Note: the PDK is modified. The flow below ran on ASAP7 with modified .lib files, in which the cells' delays, pin capacitances and power were randomly rescaled. The results are therefore not those of the original ASAP7. The other PDK files (.lef, .gds, wire RC) are unchanged.

File: src/rtl/addressdecode_cfg_seq_if.sv
// Host write channel into the address-decode config sequencer.
interface addressdecode_cfg_seq_if;
    logic       host_valid;
    logic       host_ready;
    logic [7:0] host_addr;
    logic [7:0] host_wdata;
    logic       host_clear;

    modport master (
        output host_valid, host_addr, host_wdata, host_clear,
        input  host_ready
    );

    modport slave (
        input  host_valid, host_addr, host_wdata, host_clear,
        output host_ready
    );
endinterface

File: src/rtl/addressdecode_cfg_seq.sv
// Sole driver of the decode-table byte write port: boot ROM load, host writes, clear sweep.
// Boot load from ROM is present only when ADDRDEC_CFG_INIT_EN is defined.
module addressdecode_cfg_seq #(
    parameter int unsigned ADDR_W   = 32,
    parameter int unsigned NUM_WIN  = 16,
    parameter int unsigned INIT_LEN = 160
) (
    input  logic                   cfg_clk,
    input  logic                   cfg_rst_n,
    output logic [7:0]             rom_addr,
    input  logic [7:0]             rom_data,
    addressdecode_cfg_seq_if.slave host,
    output logic                   cfg_we,
    output logic [7:0]             cfg_addr,
    output logic [7:0]             cfg_wdata,
    output logic                   busy,
    output logic                   init_done,
    output logic                   err
);

    localparam int unsigned CFG_BYTES = (ADDR_W + 7) / 8;
    localparam int unsigned TOTAL     = NUM_WIN * (2 * CFG_BYTES + 2);
    localparam int unsigned OP_OFF    = 2 * NUM_WIN * CFG_BYTES + NUM_WIN;
    localparam int unsigned CNT_W     = 9;

    localparam logic [CNT_W-1:0] TOTAL_C  = CNT_W'(TOTAL);
    localparam logic [CNT_W-1:0] OP_OFF_C = CNT_W'(OP_OFF);

    if (TOTAL > 256) begin : g_chk_total
        $error("addressdecode_cfg_seq: table layout exceeds 256 bytes");
    end
    if (INIT_LEN > TOTAL) begin : g_chk_init_len
        $error("addressdecode_cfg_seq: INIT_LEN larger than the table");
    end

    typedef enum logic [1:0] {ST_INIT, ST_HOST, ST_CLEAR} state_t;

`ifdef ADDRDEC_CFG_INIT_EN
    localparam logic [CNT_W-1:0] INIT_LEN_C = CNT_W'(INIT_LEN);
    localparam state_t RST_STATE = (INIT_LEN == 0) ? ST_HOST : ST_INIT;
    localparam logic   RST_BUSY  = (INIT_LEN != 0);
`else
    localparam state_t RST_STATE = ST_HOST;
    localparam logic   RST_BUSY  = 1'b0;
`endif

    // Power-on default byte for a table offset: OP fields are 0xFF, everything else 0.
    function automatic logic [7:0] clr_byte(input logic [CNT_W-1:0] j);
        return (j >= OP_OFF_C) ? 8'hFF : 8'h00;
    endfunction

    state_t           state_q, state_d;
    logic [CNT_W-1:0] cnt_q, cnt_d;
    logic [7:0]       rom_addr_d, addr_d, wdata_q, wdata_d;
    logic             we_d, fwd_q, fwd_d, busy_d, init_done_d, err_d;
    logic             clr_pend_q, clr_pend_d, start_clr;

    assign host.host_ready = (state_q == ST_HOST) && !host.host_clear;

    // rom_data is already a ROM flop output; forwarding it keeps each boot write one cycle after its rom_addr.
    assign cfg_wdata = fwd_q ? rom_data : wdata_q;

    always_comb begin
        state_d     = state_q;
        cnt_d       = cnt_q;
        rom_addr_d  = rom_addr;
        we_d        = 1'b0;
        addr_d      = cfg_addr;
        wdata_d     = wdata_q;
        fwd_d       = 1'b0;
        busy_d      = busy;
        init_done_d = init_done;
        err_d       = err;
        clr_pend_d  = clr_pend_q;
        start_clr   = 1'b0;

        unique case (state_q)
`ifdef ADDRDEC_CFG_INIT_EN
            ST_INIT: begin
                if (host.host_clear) begin
                    clr_pend_d = 1'b1;
                end
                if (cnt_q < INIT_LEN_C) begin
                    we_d       = 1'b1;
                    addr_d     = cnt_q[7:0];
                    fwd_d      = 1'b1;
                    cnt_d      = cnt_q + CNT_W'(1);
                    rom_addr_d = 8'(cnt_q + CNT_W'(1));
                end else begin
                    init_done_d = 1'b1;
                    rom_addr_d  = '0;
                    if (clr_pend_q || host.host_clear) begin
                        start_clr = 1'b1;
                    end else begin
                        state_d = ST_HOST;
                        busy_d  = 1'b0;
                    end
                end
            end
`endif
            ST_HOST: begin
                init_done_d = 1'b1;
                if (host.host_clear) begin
                    start_clr = 1'b1;
                end else if (host.host_valid) begin
                    if ({1'b0, host.host_addr} < TOTAL_C) begin
                        we_d    = 1'b1;
                        addr_d  = host.host_addr;
                        wdata_d = host.host_wdata;
                    end else begin
                        err_d = 1'b1;
                    end
                end
            end
            ST_CLEAR: begin
                if (cnt_q < TOTAL_C) begin
                    we_d    = 1'b1;
                    addr_d  = cnt_q[7:0];
                    wdata_d = clr_byte(cnt_q);
                    cnt_d   = cnt_q + CNT_W'(1);
                end else begin
                    state_d = ST_HOST;
                    busy_d  = 1'b0;
                end
            end
            default: begin
                state_d = RST_STATE;
            end
        endcase

        // Byte 0 of the sweep issues on the entry edge so the sweep spans exactly TOTAL busy cycles.
        if (start_clr) begin
            state_d    = ST_CLEAR;
            busy_d     = 1'b1;
            clr_pend_d = 1'b0;
            err_d      = 1'b0;
            we_d       = 1'b1;
            addr_d     = '0;
            wdata_d    = clr_byte('0);
            cnt_d      = CNT_W'(1);
        end
    end

    always_ff @(posedge cfg_clk or negedge cfg_rst_n) begin
        if (!cfg_rst_n) begin
            state_q    <= RST_STATE;
            cnt_q      <= '0;
            rom_addr   <= '0;
            cfg_we     <= 1'b0;
            cfg_addr   <= '0;
            wdata_q    <= '0;
            fwd_q      <= 1'b0;
            busy       <= RST_BUSY;
            init_done  <= 1'b0;
            err        <= 1'b0;
            clr_pend_q <= 1'b0;
        end else begin
            state_q    <= state_d;
            cnt_q      <= cnt_d;
            rom_addr   <= rom_addr_d;
            cfg_we     <= we_d;
            cfg_addr   <= addr_d;
            wdata_q    <= wdata_d;
            fwd_q      <= fwd_d;
            busy       <= busy_d;
            init_done  <= init_done_d;
            err        <= err_d;
            clr_pend_q <= clr_pend_d;
        end
    end

endmodule
File: src/flat_wrapper.sv
// flat-port wrapper written by rule: the top's interface ports become plain ports
module addressdecode_cfg_seq_flat 
#(
    parameter int unsigned ADDR_W   = 32,
    parameter int unsigned NUM_WIN  = 16,
    parameter int unsigned INIT_LEN = 160
)
  (cfg_clk, cfg_rst_n, rom_addr, rom_data, cfg_we, cfg_addr, cfg_wdata, busy, init_done, err, host_host_valid, host_host_addr, host_host_wdata, host_host_clear, host_host_ready);
  addressdecode_cfg_seq_if host_i ();
  input  logic cfg_clk;
  input  logic cfg_rst_n;
  output logic [7:0] rom_addr;
  input  logic [7:0] rom_data;
  output logic cfg_we;
  output logic [7:0] cfg_addr;
  output logic [7:0] cfg_wdata;
  output logic busy;
  output logic init_done;
  output logic err;
  input wire logic [$bits(host_i.host_valid)-1:0] host_host_valid;
  input wire logic [$bits(host_i.host_addr)-1:0] host_host_addr;
  input wire logic [$bits(host_i.host_wdata)-1:0] host_host_wdata;
  input wire logic [$bits(host_i.host_clear)-1:0] host_host_clear;
  output wire logic [$bits(host_i.host_ready)-1:0] host_host_ready;
  assign host_i.host_valid = host_host_valid;
  assign host_i.host_addr = host_host_addr;
  assign host_i.host_wdata = host_host_wdata;
  assign host_i.host_clear = host_host_clear;
  assign host_host_ready = host_i.host_ready;
  addressdecode_cfg_seq #(.ADDR_W(ADDR_W), .NUM_WIN(NUM_WIN), .INIT_LEN(INIT_LEN)) u_core (.cfg_clk(cfg_clk), .cfg_rst_n(cfg_rst_n), .rom_addr(rom_addr), .rom_data(rom_data), .host(host_i), .cfg_we(cfg_we), .cfg_addr(cfg_addr), .cfg_wdata(cfg_wdata), .busy(busy), .init_done(init_done), .err(err));
endmodule
File: config.mk
export PLATFORM = asap7
export DESIGN_NAME = addressdecode_cfg_seq_flat
export DESIGN_NICKNAME = d
export VERILOG_FILES = /design/src/rtl/addressdecode_cfg_seq_if.sv /design/src/rtl/addressdecode_cfg_seq.sv /design/src/flat_wrapper.sv
export SDC_FILE = /design/constraint.sdc
export NUM_CORES = 1
export LEC_CHECK = 0
export ABC_AREA = 1
export ABC_CLOCK_PERIOD_IN_PS = 260
export BUFFER_PORTS_ARGS = -buffer_cell BUFx2_ASAP7_75t_R
export CAP_MARGIN = 10
export CORE_MARGIN = 0.5
export CORE_UTILIZATION = 49
export CORNER = TC
export CTS_CLUSTER_DIAMETER = 40
export CTS_CLUSTER_SIZE = 10
export DETAILED_ROUTE_END_ITERATION = 10
export GPL_TIMING_DRIVEN = 0
export PLACE_DENSITY = 0.74
export SETUP_SLACK_MARGIN = 10.0
export SYNTH_ARGS = -nofsm -noshare
export SYNTH_HDL_FRONTEND = slang
export SYNTH_SLANG_ARGS = --single-unit
export TC_NLDM_LIB_FILES = /design/modified/asap7sc7p5t_AO_RVT_TT_nldm_211120.lib /design/modified/asap7sc7p5t_INVBUF_RVT_TT_nldm_220122.lib /design/modified/asap7sc7p5t_OA_RVT_TT_nldm_211120.lib /design/modified/asap7sc7p5t_SIMPLE_RVT_TT_nldm_211120.lib /design/modified/asap7sc7p5t_SEQ_RVT_TT_nldm_220123.lib
File: constraint.sdc
# times in ps, capacitances in fF
create_clock -name cfg_clk -period 260 [get_ports cfg_clk]
set_input_delay 26 -clock cfg_clk [delete_from_list [all_inputs] [get_ports cfg_clk]]
set_output_delay 26 -clock cfg_clk [all_outputs]
set_load 2 [all_outputs]
File: asap7_excerpts/config.mk
# Excerpt of asap7/config.mk
# A value set with ?= is a default, which the design's own settings replace.
export DONT_USE_CELLS          = *x1p*_ASAP7* *xp*_ASAP7*
export DONT_USE_CELLS          += SDF* ICG*
export IO_PLACER_H             ?= M4
export IO_PLACER_V             ?= M5
export MIN_ROUTING_LAYER       ?= M2
export MIN_CLK_ROUTING_LAYER   ?= M4
export MAX_ROUTING_LAYER       ?= M7
File: asap7_excerpts/tech.lef
# Excerpt of asap7/lef/asap7_tech_1x_201209.lef
LAYER M2
  TYPE ROUTING ;
  DIRECTION HORIZONTAL ;
  WIDTH 0.018 ;
  PITCH 0.045 0.036 ;
END M2
LAYER M3
  TYPE ROUTING ;
  DIRECTION VERTICAL ;
  PITCH 0.036 ;
  WIDTH 0.018 ;
END M3
LAYER M4
  TYPE ROUTING ;
  DIRECTION HORIZONTAL ;
  PITCH 0.048 ;
  WIDTH 0.024 ;
END M4
LAYER M5
  TYPE ROUTING ;
  DIRECTION VERTICAL ;
  PITCH 0.048 ;
  WIDTH 0.024 ;
END M5
LAYER M6
  TYPE ROUTING ;
  DIRECTION HORIZONTAL ;
  PITCH 0.064 ;
  WIDTH 0.032 ;
END M6
LAYER M7
  TYPE ROUTING ;
  DIRECTION VERTICAL ;
  PITCH 0.064 ;
  WIDTH 0.032 ;
  TYPE ROUTING ;
  DIRECTION VERTICAL ;
END M7
# Excerpt of asap7/lef/asap7sc7p5t_28_R_1x_220121a.lef
SITE asap7sc7p5t
  CLASS CORE ;
  SIZE 0.054 BY 0.270 ;
END asap7sc7p5t
File: asap7_excerpts/setRC.tcl
# Excerpt of asap7/setRC.tcl
# kohm/um and fF/um, for estimates until the routed wires are extracted.
set_layer_rc -layer M2 -resistance 4.62311E-02 -capacitance 1.84542E-01
set_layer_rc -layer M3 -resistance 3.63251E-02 -capacitance 1.53955E-01
set_layer_rc -layer M4 -resistance 2.03083E-02 -capacitance 1.89434E-01
set_layer_rc -layer M5 -resistance 1.93005E-02 -capacitance 1.71593E-01
set_layer_rc -layer M6 -resistance 1.18619E-02 -capacitance 1.76146E-01
set_layer_rc -layer M7 -resistance 1.25311E-02 -capacitance 1.47030E-01
set_wire_rc -signal -resistance 3.23151E-02 -capacitance 1.73323E-01
set_wire_rc -clock -resistance 5.13971E-02 -capacitance 1.44549E-01
File: asap7_excerpts/modified/cells.lib
/* Modified .lib (not the original ASAP7 values) */
/* An excerpt, not the whole library; the values are the modified ones that the flow read. Cells:
   for some kinds of gate, the type with the most instances after synthesis of the first run. It
   also covers part of the worst setup path after synthesis of the first run. Some of that path's
   arcs have their delay table, with only the index points near the path's slews and loads. Where
   several tables fit an arc's edges, the slowest sets its delay; tables that set no delay on this
   path are left out. Further tables are examples, with their first few index points only. All files
   have the units and conditions of the first. Everything else is left out. */
/* /design/modified/asap7sc7p5t_AO_RVT_TT_nldm_211120.lib (modified) */
library (asap7sc7p5t_AO_RVT_TT_nldm_211120) {
  delay_model : table_lookup;
  capacitive_load_unit (1,ff);
  leakage_power_unit : "1pW";
  time_unit : "1ps";
  voltage_unit : "1V";
  nom_voltage : 0.7;
  lu_table_template (delay_template_7x7_x1) {
    variable_1 : input_net_transition;
    variable_2 : total_output_net_capacitance;
  }
  power_lut_template (power_template_7x7_x1) {
    variable_1 : input_transition_time;
    variable_2 : total_output_net_capacitance;
  }
  cell (AOI21x1_ASAP7_75t_R) {
    area : 0.11664;
    leakage_power () {
      value : 87.6017;
    }
    pin (Y) {
      direction : output;
      function : "(!A1 * !B) + (!A2 * !B)";
      timing () {
        related_pin : "B";
        timing_sense : negative_unate;
        timing_type : combinational;
        when : "(A1 * !A2)";
        cell_rise (delay_template_7x7_x1) {
          index_1 ("10, 20, 40");
          index_2 ("5.76, 11.52");
          values ( \
            "22.7711, 38.8504", \
            "25.0709, 41.1928", \
            "29.884, 45.8988" \
          );
        }
      }
      internal_power () {
        related_pin : "B";
        when : "(!A1 * !A2)";
        rise_power (power_template_7x7_x1) {
          index_1 ("5, 10");
          index_2 ("0.36, 0.72, 1.44");
          values ( \
            "0.210535, 0.213811, 0.217809", \
            "0.205767, 0.209841, 0.213527" \
          );
        }
      }
    }
    pin (A1) {
      direction : input;
      capacitance : 1.17927;
    }
    pin (A2) {
      direction : input;
      capacitance : 1.02109;
    }
    pin (B) {
      direction : input;
      capacitance : 1.20243;
    }
  }
}
/* /design/modified/asap7sc7p5t_INVBUF_RVT_TT_nldm_220122.lib (modified) */
library (asap7sc7p5t_INVBUF_RVT_TT_nldm_211120) {
  lu_table_template (delay_template_7x7_x1) {
    variable_1 : input_net_transition;
    variable_2 : total_output_net_capacitance;
  }
  cell (BUFx2_ASAP7_75t_R) {
    area : 0.0729;
    leakage_power () {
      value : 85.9484;
    }
    pin (Y) {
      direction : output;
      function : "A";
      timing () {
        related_pin : "A";
        timing_sense : positive_unate;
        timing_type : combinational;
        cell_rise (delay_template_7x7_x1) {
          index_1 ("5, 10, 20");
          index_2 ("1.44, 2.88");
          values ( \
            "10.4549, 12.5018", \
            "11.5523, 13.5562", \
            "13.5467, 15.5641" \
          );
        }
      }
    }
    pin (A) {
      direction : input;
      capacitance : 0.667849;
    }
  }
  cell (INVx1_ASAP7_75t_R) {
    area : 0.04374;
    leakage_power () {
      value : 55.2515;
    }
    pin (Y) {
      direction : output;
      function : "!A";
      timing () {
        related_pin : "A";
        timing_sense : negative_unate;
        timing_type : combinational;
        cell_rise (delay_template_7x7_x1) {
          index_1 ("40, 80");
          index_2 ("0.72, 1.44, 2.88, 5.76");
          values ( \
            "10.3553, 13.6611, 18.6358, 26.3749", \
            "13.9153, 18.5614, 25.5689, 35.8509" \
          );
        }
      }
    }
    pin (A) {
      direction : input;
      capacitance : 0.663323;
    }
  }
}
/* /design/modified/asap7sc7p5t_SIMPLE_RVT_TT_nldm_211120.lib (modified) */
library (asap7sc7p5t_SIMPLE_RVT_TT_nldm_211120) {
  lu_table_template (delay_template_7x7_x1) {
    variable_1 : input_net_transition;
    variable_2 : total_output_net_capacitance;
  }
  power_lut_template (power_template_7x7_x1) {
    variable_1 : input_transition_time;
    variable_2 : total_output_net_capacitance;
  }
  cell (AND2x2_ASAP7_75t_R) {
    area : 0.08748;
    leakage_power () {
      value : 113.837;
    }
    pin (Y) {
      direction : output;
      function : "(A * B)";
      timing () {
        related_pin : "A";
        timing_sense : positive_unate;
        timing_type : combinational;
        cell_rise (delay_template_7x7_x1) {
          index_1 ("5, 10, 20");
          index_2 ("1.44, 2.88");
          values ( \
            "20.014, 23.7046", \
            "21.2616, 24.941", \
            "23.6393, 27.3124" \
          );
        }
      }
    }
    pin (A) {
      direction : input;
      capacitance : 0.550992;
    }
    pin (B) {
      direction : input;
      capacitance : 0.600007;
    }
  }
  cell (NAND2x1_ASAP7_75t_R) {
    area : 0.08748;
    leakage_power () {
      value : 101.271;
    }
    pin (Y) {
      direction : output;
      function : "(!A) + (!B)";
      timing () {
        related_pin : "A";
        timing_sense : negative_unate;
        timing_type : combinational;
        cell_rise (delay_template_7x7_x1) {
          index_1 ("5, 10");
          index_2 ("0.72, 1.44, 2.88");
          values ( \
            "9.23562, 11.8738, 17.0193", \
            "10.7623, 13.4871, 18.6154" \
          );
        }
      }
    }
    pin (A) {
      direction : input;
      capacitance : 1.45557;
    }
    pin (B) {
      direction : input;
      capacitance : 1.45579;
    }
  }
  cell (NOR2x1_ASAP7_75t_R) {
    area : 0.08748;
    leakage_power () {
      value : 75.4978;
    }
    pin (Y) {
      direction : output;
      function : "(!A * !B)";
      timing () {
        related_pin : "B";
        timing_sense : negative_unate;
        timing_type : combinational;
        cell_rise (delay_template_7x7_x1) {
          index_1 ("10, 20");
          index_2 ("0.72, 1.44");
          values ( \
            "6.21661, 8.14682", \
            "7.85786, 10.1281" \
          );
        }
      }
      internal_power () {
        related_pin : "B";
        rise_power (power_template_7x7_x1) {
          index_1 ("5, 10");
          index_2 ("0.72, 1.44, 2.88");
          values ( \
            "0.155095, 0.158135, 0.160319", \
            "0.150178, 0.154855, 0.156152" \
          );
        }
      }
    }
    pin (A) {
      direction : input;
      capacitance : 1.29175;
    }
    pin (B) {
      direction : input;
      capacitance : 1.31216;
    }
  }
  cell (OR2x2_ASAP7_75t_R) {
    area : 0.08748;
    leakage_power () {
      value : 93.1153;
    }
    pin (Y) {
      direction : output;
      function : "(A) + (B)";
      timing () {
        related_pin : "B";
        timing_sense : positive_unate;
        timing_type : combinational;
        cell_rise (delay_template_7x7_x1) {
          index_1 ("5, 10");
          index_2 ("1.44, 2.88, 5.76");
          values ( \
            "10.551, 12.5552, 16.1458", \
            "11.5534, 13.5928, 17.1796" \
          );
        }
      }
    }
    pin (A) {
      direction : input;
      capacitance : 0.699269;
    }
    pin (B) {
      direction : input;
      capacitance : 0.718654;
    }
  }
  cell (TIEHIx1_ASAP7_75t_R) {
    area : 0.04374;
    leakage_power () {
      value : 0.552405;
    }
    pin (H) {
      direction : output;
      function : "1";
    }
  }
}
/* /design/modified/asap7sc7p5t_SEQ_RVT_TT_nldm_220123.lib (modified) */
library (asap7sc7p5t_SEQ_RVT_TT_nldm_220123) {
  lu_table_template (delay_template_7x7) {
    variable_1 : input_net_transition;
    variable_2 : total_output_net_capacitance;
  }
  power_lut_template (passive_power_template_7x1) {
    variable_1 : input_transition_time;
  }
  cell (DFFASRHQNx1_ASAP7_75t_R) {
    area : 0.37908;
    leakage_power () {
      value : 253.928;
    }
    pin (QN) {
      direction : output;
      function : "IQN";
      timing () {
        related_pin : "CLK";
        timing_sense : non_unate;
        timing_type : rising_edge;
        cell_fall (delay_template_7x7) {
          index_1 ("5, 10");
          index_2 ("2.88, 5.76, 11.52");
          values ( \
            "65.1996, 78.2259, 99.1922", \
            "66.877, 79.9033, 100.874" \
          );
        }
      }
    }
    pin (CLK) {
      direction : input;
      capacitance : 0.615656;
      internal_power () {
        when : "(!D * !RESETN * !SETN * !QN)";
        rise_power (passive_power_template_7x1) {
          index_1 ("5, 10");
          values ( \
            "0.205601, 0.203363" \
          );
        }
      }
    }
    pin (D) {
      direction : input;
      capacitance : 0.747033;
    }
    pin (RESETN) {
      direction : input;
      capacitance : 0.983921;
    }
    pin (SETN) {
      direction : input;
      capacitance : 1.43567;
    }
    ff (IQN,IQNN) {
      clear : "!SETN";
      clocked_on : "CLK";
      next_state : "!D";
      preset : "!RESETN";
    }
  }
}
The following results are with the modified .lib, not the original.
# After elaboration in Yosys (flattened, before gate mapping)
# Index checks and enable logic that the tools add are counted.
op_classes:
  shift: 0
  n_lt_le_gt_ge: 3
  reduce_logical: 12
  mul: 0
  bitwise_logic: 0
  n_mux: 35
  addsub: 1
  div_mod_pow: 0
  n_eq_ne: 11
ops:
  columns: ["cell", "n"]
  rows:
  - ["$mux W8", 11]
  - ["$pmux W8 S2", 2]
  - ["$mux W9", 3]
  - ["$mux W1", 15]
  - ["$ne A3 B2 Y1 const B", 4]
  - ["$add A9 B1 Y9 const B", 1]
  - ["$ge A9 B8 Y1 const B", 1]
  - ["$lt A9 B8 Y1 const B", 1]
  - ["$lt A8 B8 Y1 const B", 1]
  - ["$ne A2 B1 Y1 const B", 4]
  - ["$reduce_bool A2 Y1", 4]
  - ["$reduce_and A2 Y1", 3]
  - ["$reduce_and A5 Y1", 1]
  - ["$mux W2", 2]
  - ["$pmux W2 S2", 1]
  - ["$reduce_and A4 Y1", 1]
  - ["$ne A3 B1 Y1 const B", 1]
  - ["$reduce_bool A3 Y1", 1]
  - ["$eq A2 B1 Y1 const B", 1]
  - ["$eq A2 B2 Y1 const B", 1]
  - ["$pmux W1 S2", 1]
  - ["$logic_and A1 B1 Y1", 1]
  - ["$logic_not A1 Y1", 1]
totals:
  inputBits: 28
  ram_bits: 0
  memories: 0
  mem_bits_ro: 0
  latch_bits: 0
  register_bits: 31
  out_inout_bits: 29
  elab_cells: 70

# Logic depth before layout (Yosys ltp)
# Gate-level depths: netlist of the first run.
logic_depth:
  word_depth: 6
  mapped_depth: 8
  ltp_nobuf: 8

# Worst setup path before layout of the first run
# Ideal clock, no wire load.
synth_timing:
  kind: "reg2reg"
  startpoint: "register u_core.state_q[1]"
  endpoint: "register u_core.cfg_addr[0]"
  stages_incl_launch_ff: 9
  arrival_ps: 199.0
  path_slack_ps: 43.4
  path_buffers: 0
  path_cell_list: "DFFASRHQNx1 INVx1 NOR3x1 AOI21x1 INVx3 NOR2x2 INVx5 NOR2x1 OR2x2"
synth_between:
  elab_chain_cells: 4
  elab_cells_between_ends: 11
synth_rtl:
  columns: ["element", "line_no", "text"]
  rows:
  - ["from (decl)", "addressdecode_cfg_seq.sv:52", "state_t state_q, state_d;"]
  - ["from (signal assigned)", "addressdecode_cfg_seq.sv:158", "state_q <= state_d;"]
  - ["$eq A2 B1 Y1", "addressdecode_cfg_seq.sv:77", "unique case (state_q)"]
  - ["$mux W1", "addressdecode_cfg_seq.sv:77", null]
  - ["$ne A3 B2 Y1 (no source line) (tied with other cells)", null, null]
  - ["$reduce_and A5 Y1 (no source line)", null, null]
  - ["to (signal assigned)", "addressdecode_cfg_seq.sv:162", "cfg_addr <= addr_d;"]
  - ["to (decl)", "addressdecode_cfg_seq.sv:14", "output logic [7:0] cfg_addr,"]
# Parallel ways exist; a longest one is shown, timed or not.
# A chain may end at the register's enable or synchronous reset.

# Worst setup path in the final report of the first run
layout_timing:
  startpoint: "register u_core.cnt_q[7]"
  endpoint: "register u_core.cfg_addr[0]"
layout_between:
  elab_chain_cells: 3
layout_rtl:
  columns: ["element", "line_no", "text"]
  rows:
  - ["from (decl)", "addressdecode_cfg_seq.sv:53", "logic [CNT_W-1:0] cnt_q, cnt_d;"]
  - ["from (signal assigned)", "addressdecode_cfg_seq.sv:159", "cnt_q <= cnt_d;"]
  - ["$lt A9 B8 Y1", "addressdecode_cfg_seq.sv:116", "if (cnt_q < TOTAL_C) begin"]
  - ["$ne A3 B1 Y1 (no source line)", null, null]
  - ["$reduce_and A5 Y1 (no source line)", null, null]
# No other way between the ends.

# The excerpt's cells in the synthesized netlist of the first run
synth_cells_by_type:
  columns: ["cell", "n", "area_um2"]
  rows:
  - ["INVx1", 51, 2.231]
  - ["NOR2x1", 38, 3.324]
  - ["DFFASRHQNx1", 31, 11.751]
  - ["AOI21x1", 20, 2.333]
  - ["BUFx2", 12, 0.875]
  - ["OR2x2", 11, 0.962]
  - ["NAND2x1", 4, 0.350]
  - ["AND2x2", 3, 0.262]
  - ["TIEHIx1", 1, 0.044]
  - ["other types (9)", 43, 5.234]
  - ["all cells", 214, 27.367]

# Worst setup path after synthesis of the first run, arc by arc
# Ideal clock, no wire load.
synth_path_start:
  kind: "reg2reg"
  launch_clk_at_ps: 0.0
synth_arcs:
  columns: ["cell", "pins", "edge_in_out", "input_slew_ps", "fanout", "output_load_fF", "cell_delay_ps", "out_arrival_ps"]
  rows:
  - ["DFFASRHQNx1", "CLK -> QN", "rise -> fall", 0.0, 3, 4.56, 71.1, 71.1]
  - ["INVx1", "A -> Y", "fall -> rise", 47.3, 2, 2.51, 18.5, 89.7]
  - ["NOR3x1", "A -> Y", "rise -> fall", 21.9, 2, 1.87, 11.6, 101.2]
  - ["AOI21x1", "B -> Y", "fall -> rise", 19.5, 6, 6.88, 28.1, 129.3]
  - ["INVx3", "A -> Y", "rise -> fall", 47.2, 5, 6.28, 14.5, 143.9]
  - ["NOR2x2", "B -> Y", "fall -> rise", 16.4, 9, 13.61, 23.1, 166.9]
  - ["INVx5", "A -> Y", "rise -> fall", 41.4, 9, 11.21, 14.4, 181.4]
  - ["NOR2x1", "B -> Y", "fall -> rise", 16.3, 1, 0.72, 7.2, 188.6]
  - ["OR2x2", "B -> Y", "rise -> rise", 9.1, 1, 0.75, 10.4, 199.0]
synth_capture:
  arrival_ps: 199.0
  required_ps: 242.4
  path_slack_ps: 43.4

The following results are with the modified .lib, not the original.
==> impl_results.md, run 1 <==
- Status: complete, no violations
- CTS H-Tree Depth: 2
- GP Congestion: 0.4883
- Initial core utilization: 50.74%
- Capturing point of the worst reg2reg path: u_core.cfg_addr[0]$_DFFE_PN0P_
- Relative slew slack: 65.93%
- I/O pin cnt: 57
- Clock Sinks: 31
- Worst vdd ir: 0.003971 V
- Fin util: 63.15%
- R2R Setup Slk: 22 ps
- Most frequent cell after synthesis: INVx1
- Library cells used by synthesis: 18
- Static Leak: 16.79 nW
- Arr. time, crit path: 255 ps
- Final Setup Violations: 0
- Worst EP required: 277 ps
- CP Class: register to register
- DP Wirelength: 323.9 um
- Clock power share: 12.2%
- Final period util: 91.59%
- Crit. End Element: register
- Synth Warn #: 1
- Max Slew Vio Count: 0
- RSZ-0062 raised after global routing: false
- Top cells by area, synth: DFFASRHQNx1 (43%), NOR2x1 (12%), AOI21x1 (8.5%), INVx1 (8.2%), NOR3x1 (5.3%)
- Die Wd: 8.473 um
- Power share of the sequential group: 29.9%
- Max clock buf depth: 2
- CP Launch Type: register
- Worst r2r src: u_core.cnt_q[7]$_DFFE_PN0P_
- Final Hold Vio Count: 0
- Cells on worst reg2reg path: 8
- Global route overflow: 0
- Worst slew pin tran: 109.0 ps
- Top-area cell type share of the netlist area: 42.94%
- Sequential fraction of the synthesis area: 42.94%
- M4 Use GR: 2.630%
- Fmax: 4199 MHz
- Die H: 8.473 um
- Vias in the first global route: 1644
- Per-cell routed wire length: 1.212 um
- Nets: 326
- Largest net degree at the start of global routing: 32
- ANT nets after route: 0
- Post-route DRC: 0
- Pre-Repair DR Iteration Count: 2
- Clock skew: 3.242 ps
- Core Box Area: 53.93 um^2
- Share of layout cells above drive strength 1: 27.09%
- Setup_tns: 0 ps
- First-pass GRT wire length: 703 um
- Grt M2 use: 17.23%
- Total number of vias: 1825
- Gr usage total: 8.030%
- Synthesized area: 27.37 um^2
- Async set or reset register ratio after synthesis: 100.0%
- Wirelength, routed: 428 um
- Mean Syn Cell Area: 0.1279 um^2
- Sw Share: 56.99%
- Layout area overhead: 24.45%
- CTS Buf Count: 5
- CTS tree: built
- Clk slew on worst S/H paths: 24 ps
- Later-pin clock latency in the skew report: 33 ps
- Starting DRT DRC Count: 19
- Via density: 5.170
- Antenna cells: 0
- Hold Path Class: input pin to async pin
- CTS Hold Buffers Added: 0
- Seq cells post-synth: 31
- Post-synth top area cell: DFFASRHQNx1
- Reported net switching power: 0.3762 mW
- Cell Int Power: 0.2838 mW
- Comb power frac: 57.9%
- Max Cap Viol: 0
- Fillers: 313
- CP Max Fanout: 9
- Core Rows: 27
- Pwr Density: 19380 nW/um^2
- CTS Root Cell: BUFx2
- Most used DFF post-synth: DFFASRHQNx1
- Finished Layout Cells: 353
- Syn Inst Count: 214
- Setup bufs post-CTS: 0
- Post-synth top cells: INVx1 (51), NOR2x1 (38), DFFASRHQNx1 (31)
- # resized after CTS: 0
- Most Crowded Layer GR: M2
- M3 GRT Util: 16.47%
- Crit path time final: 238.1 ps
- Port Buffers: 40
- Hold Worst Slack: 1.338 ps
- Die area: 71.79 um^2
- Placed Cells: 345
- Power consumption: 0.6600 mW
flip-flops by register name, summed over array words and instances, names as in the netlist:
name / cells
u_core.err: 1
u_core.wdata_q: 8
u_core.busy: 1
u_core.init_done: 1
u_core.cnt_q: 9
u_core.cfg_we: 1
u_core.state_q: 2
u_core.cfg_addr: 8
final cells by class:
class                      instances  area [um^2]  area share (%)
multi-input combinational        114        12.09           35.49
sequential                        31        11.75           34.50
timing repair buffer              40        2.916           8.562
inverter                          54        2.479           7.277
tie                               39        1.706           5.009
tap                               54        1.575           4.623
buffer                            13       0.9623           2.825
clock buffer                       5       0.3645           1.070
clock inverter                     3       0.2187          0.6421
power groups by stage:
stage                     sequential (mW)  combinational (mW)  clock, mW
after floorplan                     0.196               0.322          0
after global placement              0.199               0.381          0
after detailed placement            0.201               0.384          0
after CTS                           0.198               0.385     0.0824
after global routing                0.201               0.403     0.0855
final                               0.197               0.382     0.0803
stage by stage:
| stage | worst slack (ps) | area, um^2 |
|---|---|---|
| floorplan | 43.37 | 28.99 |
| global placement | 28.28 | 33.48 |
| detailed placement | 28.15 | 33.48 |
| CTS | 22.66 | 34.06 |
| global route | 14.30 | 34.06 |
| finish | 21.87 | 34.06 |
layout by cell type (no fill, tap or decap), drive strengths merged:
cell       instances
BUF               58
INV               57
NOR2              41
DFFASRHQN         31
TIEHI             31
AOI21             20
AO21              13
OR2               11
NOR3               9
AOI211             8
TIELO              8
OR3                5
NAND2              4
AND2               3
cell families (layout without fill, tap and decap cells):
kind of cell    after synthesis  count (layout)  share of synthesized area (%)
simple gates                 73              73                          26.37
flops                        31              31                          42.94
buf+inv                      67             115                          12.57
other cells                   2              39                         0.3197
compound gates               41              41                          17.79
critical path: stages (launching register included):
cell and delay, ps:
DFFASRHQNx1 79, AOI21x1 18, NOR2x1 16, AOI21x1 30
INVx3 16, NOR2x2 24, INVx5 15, NOR2x1 8
OR2x2 11
layer usage:
| layer | routed length (um) | part of all wire (%) | up-vias |
|---|---|---|---|
| M7 | 0 | 0 | - |
| M6 | 0 | 0 | 0 |
| M5 | 19 | 4.4 | 0 |
| M4 | 35 | 8.2 | 31 |
| M3 | 209 | 49 | 91 |
| M2 | 164 | 38 | 939 |
| M1 | - | - | 764 |
how the worst max path moves through the flow:
stage	depth (start not counted)	end	slack [ps]	start
floorplan	8	u_core.cfg_addr[0]$_DFFE_PN0P_	43	u_core.state_q[1]$_DFFE_PN0P_
global placement	8	u_core.cfg_addr[0]$_DFFE_PN0P_	28	u_core.cnt_q[7]$_DFFE_PN0P_
detailed placement	8	u_core.cfg_addr[5]$_DFFE_PN0P_	28	u_core.cnt_q[7]$_DFFE_PN0P_
finish	8	u_core.cfg_addr[0]$_DFFE_PN0P_	22	u_core.cnt_q[7]$_DFFE_PN0P_
CTS	8	u_core.cfg_addr[0]$_DFFE_PN0P_	23	u_core.cnt_q[7]$_DFFE_PN0P_
global route	8	u_core.cfg_addr[0]$_DFFE_PN0P_	14	u_core.cnt_q[7]$_DFFE_PN0P_
(Power assumes the default switching activity.)
==> run 2: changes to the inputs <==
ABC_AREA = unset   (was 1)
BUFFER_PORTS_ARGS = unset   (was -buffer_cell BUFx2_ASAP7_75t_R)
DONT_BUFFER_PORTS = 1   (was unset)
PLACE_DENSITY = 0.64   (was 0.74)
The following results are with the modified .lib, not the original.
==> impl_results.md, run 2 <==
- Die area: 64.51 um^2 (-10%)
- ANT nets after route: 0 (unchanged)
- Die H: 8.032 um (-5.2%)
- Top cells by area, synth: DFFASRHQNx1 (48%), OAI22x1 (9.6%), INVx1 (6.1%), AOI21x1 (4.8%), OA21x2 (4.6%)
- Power share of the sequential group: 34.2% (+4.3 points)
- Port Buffers: 0 (-100%)
- Commonest non-fill, non-tap cell in the layout: INVx1
- Layout area overhead: 18.05%
- Core Rows: 25 (-7.4%)
- Pwr Density: 19790 nW/um^2 (+2.1%)
- Mean Syn Cell Area: 0.1460 um^2 (+14%)
- Most frequent cell after synthesis: INVx1
- Static Leak: 13.71 nW (-18%)
- # resized after CTS: 0 (unchanged)
- Post-synth top area cell: DFFASRHQNx1
- Initial core utilization: 51.54% (+0.79 points)
- CTS H-Tree Depth: 2 (unchanged)
- CP Class: register to register
- Final period util: 91.29% (-0.30 points)
- CTS tree: built
- Setup ws final: 22.65 ps (+0.7801 ps)
- Wirelength, routed: 416 um (-2.8%)
- CTS Root Cell: BUFx2
- DP Wirelength: 315.9 um (-2.5%)
- Later-pin clock latency in the skew report: 33 ps (about the same)
- CP Max Fanout: 10 (+1)
- Comb power frac: 51.6% (-6.3 points)
- Max Cap Viol: 0 (unchanged)
- Fillers: 260 (-17%)
- Clock power share: 14.2% (+2.0 points)
- Relative slew slack: 66.18% (+0.25 points)
- Syn Inst Count: 166 (-22%)
- Starting DRT DRC Count: 10 (-9)
- Dpl ws: 23.88 ps (-4.269 ps)
- Worst EP required: 272 ps (-5 ps)
- Worst slew pin tran: 108.2 ps (-0.7925 ps)
- Arr. time, crit path: 249 ps (-6 ps)
- Cell Int Power: 0.2516 mW (-11%)
- Synthesized area: 24.23 um^2 (-11%)
- Per-cell routed wire length: 1.541 um (+27%)
- CTS Buf Count: 5 (unchanged)
- Crit path time final: 237.4 ps (-0.7801 ps)
- Sw Share: 55.56% (-1.4 points)
- Clk slew on worst S/H paths: 21 ps (-3 ps)
- Max Slew Vio Count: 0 (unchanged)
- Crit. End Element: register
- Seq cells post-synth: 31 (unchanged)
- Share of layout cells above drive strength 1: 26.82% (-0.27 points)
- Hold Path Class: input pin to async pin
- Via density: 5.944 (+15%)
- GP Congestion: 0.5376 (+10%)
- Reported net switching power: 0.3146 mW (-16%)
- Total number of vias: 1605 (-12%)
- Sequential fraction of the synthesis area: 48.50% (+5.6 points)
- Max clock buf depth: 2 (unchanged)
- Commonest cells after routing, fill and taps aside: INVx1 (35), DFFASRHQNx1 (31), TIEHIx1 (31)
- Vias in the first global route: 1557 (-5.3%)
- Clock skew: 3.580 ps (+0.3381 ps)
- Final Hold Vio Count: 0 (unchanged)
- Top-area cell type share of the netlist area: 48.50% (+5.6 points)
- Largest net degree at the start of global routing: 32 (unchanged)
- Largest register FFs: 9 (unchanged)
- Final Setup Violations: 0 (unchanged)
- First-pass GRT wire length: 697 um (-0.85%)
- Status: complete, no violations
- Worst vdd ir: 0.005785 V (+46%)
- Synth Warn #: 1 (unchanged)
- Global route overflow: 0 (unchanged)
- Antenna cells: 0 (unchanged)
- Post-synth top cells: INVx1 (34), DFFASRHQNx1 (31), OAI22x1 (16)
- Setup_tns: 0 ps (unchanged)
- Most used DFF post-synth: DFFASRHQNx1
- Fmax: 4213 MHz (+0.33%)
- Nets: 247 (-24%)
- M3 wire length: 212 um (+1.4%)
- I/O pin cnt: 57 (unchanged)
- Wire length on M4: 34 um (-2.9%)
- Top routing layer in use: M5
- Largest registers: u_core.cnt_q x9, u_core.cfg_addr x8, u_core.wdata_q x8
- Top reg by flops: u_core.cnt_q
- Gr usage total: 8.463% (+0.43 points)
- Pre-Repair DR Iteration Count: 4 (+2)
- Clock Sinks: 31 (unchanged)
- RSZ-0062 raised after global routing: false
- Core Box Area: 47.02 um^2 (-13%)
- Library cells used by synthesis: 28 (+10)
- CP Launch Type: register
- Die Wd: 8.032 um (-5.2%)
- R2R Setup Slk: 23 ps (about the same)
- DRT M2 WL: 145 um (-12%)
- Post-route DRC: 0 (unchanged)
- Async set or reset register ratio after synthesis: 100.0% (unchanged)
-- run 2: changes by cell type after synthesis, moves of 8 or more --
cell      change
NOR2x1       -38
NOR3x1        -9
OR2x2         -9
OA21x2       +11
OAI22x1      +16
AO21x1       -11
INVx1        -17
AOI21x1      -10
AOI211x1      -8
-- run 2: area by class of cell --
cell class,instances,area (um^2),area share [%]
clock buffers,7,0.5978,2.090
multi-input cells,82,9.346,32.67
clock inverters,1,0.04374,0.1529
inverters,34,1.487,5.199
tie cells,39,1.706,5.963
plain buffers,17,1.560,5.454
well taps,50,1.458,5.097
repair buffers,9,0.6561,2.294
flip-flops and latches,31,11.75,41.08
-- run 2: critical path, stage by stage, from the launching register on --
cell and delay [ps]:
DFFASRHQNx1 82, INVx1 23, OR4x1 24, BUFx4f 17, AO21x1 17, BUFx3 17, BUFx6f 17, OAI22x1 16
-- run 2: path summary, 6_finish.rpt --
| check | startpoint | to | cells after the start |
|---|---|---|---|
| max | u_core.state_q[0]$_DFFE_PN1P_ | u_core.cfg_addr[7]$_DFFE_PN0P_ | 7 |
| min | cfg_rst_n | u_core.busy$_DFFE_PN0P_ | 1 |
| max reg2reg | u_core.state_q[0]$_DFFE_PN1P_ | u_core.cfg_addr[7]$_DFFE_PN0P_ | 7 |
| min reg2reg | u_core.wdata_q[4]$_DFFE_PN0P_ | u_core.wdata_q[4]$_DFFE_PN0P_ | 1 |
| max in group asynchronous | cfg_rst_n | u_core.state_q[0]$_DFFE_PN1P_ | 1 |
| min in group cfg_clk | host_host_wdata[6] | u_core.wdata_q[6]$_DFFE_PN0P_ | 3 |
-- run 2: cell families (layout without fill, tap and decap cells) --
logic type | Yosys count | count (layout) | synth area share (%)
AOI/OAI and AO/OA | 49 | 49 | 24.61
other | 2 | 39 | 0.3610
xor gates and xnor gates | 2 | 2 | 1.324
buffers and inverters | 51 | 68 | 12.58
DFF | 31 | 31 | 48.50
and+or+nand+nor | 31 | 31 | 12.64
-- run 2: power by group through the flow --
stage / registers, mW / logic [mW] / clock network [mW]
after floorplan: 0.191 / 0.266 / 0
after global placement: 0.196 / 0.285 / 0
after detailed placement: 0.197 / 0.287 / 0
final: 0.194 / 0.292 / 0.0805
after global routing: 0.198 / 0.304 / 0.0851
after CTS: 0.194 / 0.294 / 0.0809
-- run 2: metrics by stage --
step / area, um^2 / instances / hold slack (ps) / total power, mW / utilization, %
2_1_floorplan: 25.85 / 203 / 0.1322 / 0.4578 / -
3_3_place_gp: 27.31 / 253 / 3.233 / 0.4806 / 58.08
3_5_place_dp: 27.31 / 253 / 2.332 / 0.4842 / 58.08
4_1_cts: 28.61 / 270 / 2.809 / 0.5687 / 60.84
5_1_grt: 28.61 / 270 / 1.992 / 0.5872 / 60.84
6_report: 28.61 / 270 / 1.187 / 0.5662 / 60.84
-- run 2: layer usage --
metal / global-route usage [%] / vias up
M1: - / 606
M2: 17.00 / 875
M3: 17.12 / 93
M4: 3.785 / 31
M5: 3.640 / 0
M6: 0 / 0
M7: 0 / -
-- run 2: timing repair --
item,in CTS,in global routing
hold buffers,9,0
endpoints found under the hold margin,39,0
setup buffers,0,0
==> run 3: changes to the inputs <==
CTS_BUF_LIST = BUFx4_ASAP7_75t_R   (was unset)
The following results are with the modified .lib, not the original.
==> impl_results.md, run 3 (same netlist as run 2, synthesis figures left out) <==
- Status: complete, no violations
- Clock skew: 2.285 ps (-1.295 ps)
- Hold Worst Slack: 1.844 ps (+0.6570 ps)
- Worst r2r src: u_core.state_q[0]$_DFFE_PN1P_
- Hold Path Class: input pin to async pin
- CTS Root Cell: BUFx4
- CTS tree: built
- Top reg by flops: u_core.cnt_q
- Largest register FFs: 9 (unchanged)
- Final period util: 90.76% (-0.53 points)
- M3 wire length: 210 um (-0.94%)
- Initial core utilization: 51.54% (unchanged)
- CP Max Fanout: 10 (unchanged)
- Core Rows: 25 (unchanged)
- Largest registers: u_core.cnt_q x9, u_core.cfg_addr x8, u_core.wdata_q x8
- CP Launch Type: register
- GP Congestion: 0.5376 (unchanged)
- # resized after CTS: 0 (unchanged)
- Die H: 8.032 um (unchanged)
- Clock Sinks: 31 (unchanged)
- Max clock buf depth: 2 (unchanged)
- Max Cap Viol: 0 (unchanged)
- Finished Layout Cells: 270 (unchanged)
- Final Setup Violations: 0 (unchanged)
- Die area: 64.51 um^2 (unchanged)
- Global route overflow: 0 (unchanged)
- Relative slew slack: 66.29% (+0.11 points)
- Pwr Density: 19860 nW/um^2 (+0.34%)
- DP Wirelength: 315.9 um (unchanged)
- Per-cell routed wire length: 1.533 um (-0.48%)
- Largest net degree at the start of global routing: 32 (unchanged)
- Static Leak: 13.81 nW (+0.73%)
- Gr usage total: 8.508% (+0.045 points)
- Fmax: 4238 MHz (+0.58%)
- Arr. time, crit path: 248 ps (about the same)
- Clk slew on worst S/H paths: 14 ps (-7 ps)
- Fillers: 257 (-1.2%)
- Wire length on M4: 36 um (+5.9%)
- Pre-Repair DR Iteration Count: 4 (unchanged)
- Wirelength, routed: 414 um (-0.48%)
- Post-route DRC: 0 (unchanged)
- Commonest cells after routing, fill and taps aside: INVx1 (35), DFFASRHQNx1 (31), TIEHIx1 (31)
- Final Hold Vio Count: 0 (unchanged)
- Die Wd: 8.032 um (unchanged)
- Core Box Area: 47.02 um^2 (unchanged)
- Layout area overhead: 18.17%
- Setup_tns: 0 ps (unchanged)
- First-pass GRT wire length: 699 um (+0.29%)
- Via density: 5.859 (-1.4%)
- CP Class: register to register
- Antenna cells: 0 (unchanged)
- Starting DRT DRC Count: 20 (+10)
- Placed Cells: 253 (unchanged)
- Nets: 247 (unchanged)
- RSZ-0062 raised after global routing: false
- Total number of vias: 1582 (-1.4%)
- Max Slew Vio Count: 0 (unchanged)
- Crit path time final: 236.0 ps (-1.372 ps)
- DRT M2 WL: 143 um (-1.4%)
- Later-pin clock latency in the skew report: 34 ps (about the same)
- Cells on worst reg2reg path: 7 (unchanged)
- CTS H-Tree Depth: 2 (unchanged)
- Crit. End Element: register
- Capturing point of the worst reg2reg path: u_core.cfg_addr[7]$_DFFE_PN0P_
- CTS Buf Count: 5 (unchanged)
- Worst EP required: 272 ps (about the same)
- ANT nets after route: 0 (unchanged)
- Worst slew pin tran: 107.9 ps (-0.3476 ps)
- I/O pin cnt: 57 (unchanged)
- Vias in the first global route: 1562 (+0.32%)
- Share of layout cells above drive strength 1: 26.82% (unchanged)
- Commonest non-fill, non-tap cell in the layout: INVx1
- Worst vdd ir: 0.006317 V (+9.2%)
- R2R Setup Slk: 24 ps (about the same)
- Port Buffers: 0 (unchanged)
==> run 3: cell count changes in the layout (fill, tap and decap cells not counted) <==
| cell | previous run | this run |
|---|---|---|
| BUFx4f | 3 | 1 |
| BUFx4 | 0 | 5 |
| INVx2 | 0 | 2 |
| BUFx2 | 27 | 22 |
==> run 3: per-layer routing <==
| layer | GRT usage, % | vias to the layer above | share of wire (%) |
|---|---|---|---|
| M1 | - | 606 | - |
| M2 | 16.94 | 847 | 35 |
| M3 | 17.17 | 97 | 51 |
| M4 | 3.975 | 32 | 8.7 |
| M5 | 3.706 | 0 | 5.8 |
| M6 | 0 | 0 | 0 |
| M7 | 0 | - | 0 |
==> run 3: timing repair <==
action                                 in CTS  in global routing
hold buffers                                9                  0
endpoints found under the hold margin      39                  0
setup buffers                               0                  0
==> run 3: per-stage QoR <==
step                      power [mW]  area (um^2)  setup slack [ps]  utilization (%)
after floorplan               0.4578        25.85             36.77                -
after global placement        0.4806        27.31             27.29            58.08
after detailed placement      0.4842        27.31             23.88            58.08
after CTS                     0.5721        28.64             25.14            60.90
after global routing          0.5906        28.64             18.05            60.90
final                         0.5687        28.64             24.02            60.90
==> run 3: cell type report <==
class | count | area, um^2 | share of cell area (%)
Tap cell | 50 | 1.458 | 5.092
Buffer | 17 | 1.560 | 5.448
Sequential cell | 31 | 11.75 | 41.04
Timing Repair Buffer | 9 | 0.6561 | 2.291
Clock inverter | 3 | 0.1604 | 0.5601
Tie cell | 39 | 1.706 | 5.957
Inverter | 34 | 1.487 | 5.193
Clock buffer | 5 | 0.5103 | 1.782
Multi-Input combinational cell | 82 | 9.346 | 32.64
==> run 3: worst max-delay path by stage <==
stage	startpoint	end	slack, ps	cells past startpoint
4_1_cts	u_core.state_q[0]$_DFFE_PN1P_	u_core.cfg_addr[7]$_DFFE_PN0P_	25	7
6_report	u_core.state_q[0]$_DFFE_PN1P_	u_core.cfg_addr[7]$_DFFE_PN0P_	24	7
3_5_place_dp	u_core.state_q[0]$_DFFE_PN1P_	u_core.cfg_addr[3]$_DFFE_PN0P_	24	7
2_1_floorplan	u_core.state_q[0]$_DFFE_PN1P_	u_core.cfg_addr[2]$_DFFE_PN0P_	37	7
3_3_place_gp	u_core.state_q[0]$_DFFE_PN1P_	u_core.cfg_addr[3]$_DFFE_PN0P_	27	7
5_1_grt	u_core.state_q[0]$_DFFE_PN1P_	u_core.cfg_addr[7]$_DFFE_PN0P_	18	7
==> run 3: where the power goes <==
| group | leakage (nW) | switching (mW) | total, mW | internal [mW] |
|---|---|---|---|---|
| logic | 8.96 | 0.205 | 0.292 | 0.0869 |
| registers | 4.34 | 0.0515 | 0.195 | 0.143 |
| clock network | 0.514 | 0.0573 | 0.0823 | 0.0250 |
| total | 13.8 | 0.314 | 0.569 | 0.255 |
==> run 3: critical path, stage by stage (launching register included) <==
cell,delay (ps)
DFFASRHQNx1,80
INVx1,23
OR4x1,24
BUFx4f,17
AO21x1,17
BUFx3,17
BUFx6f,17
OAI22x1,16
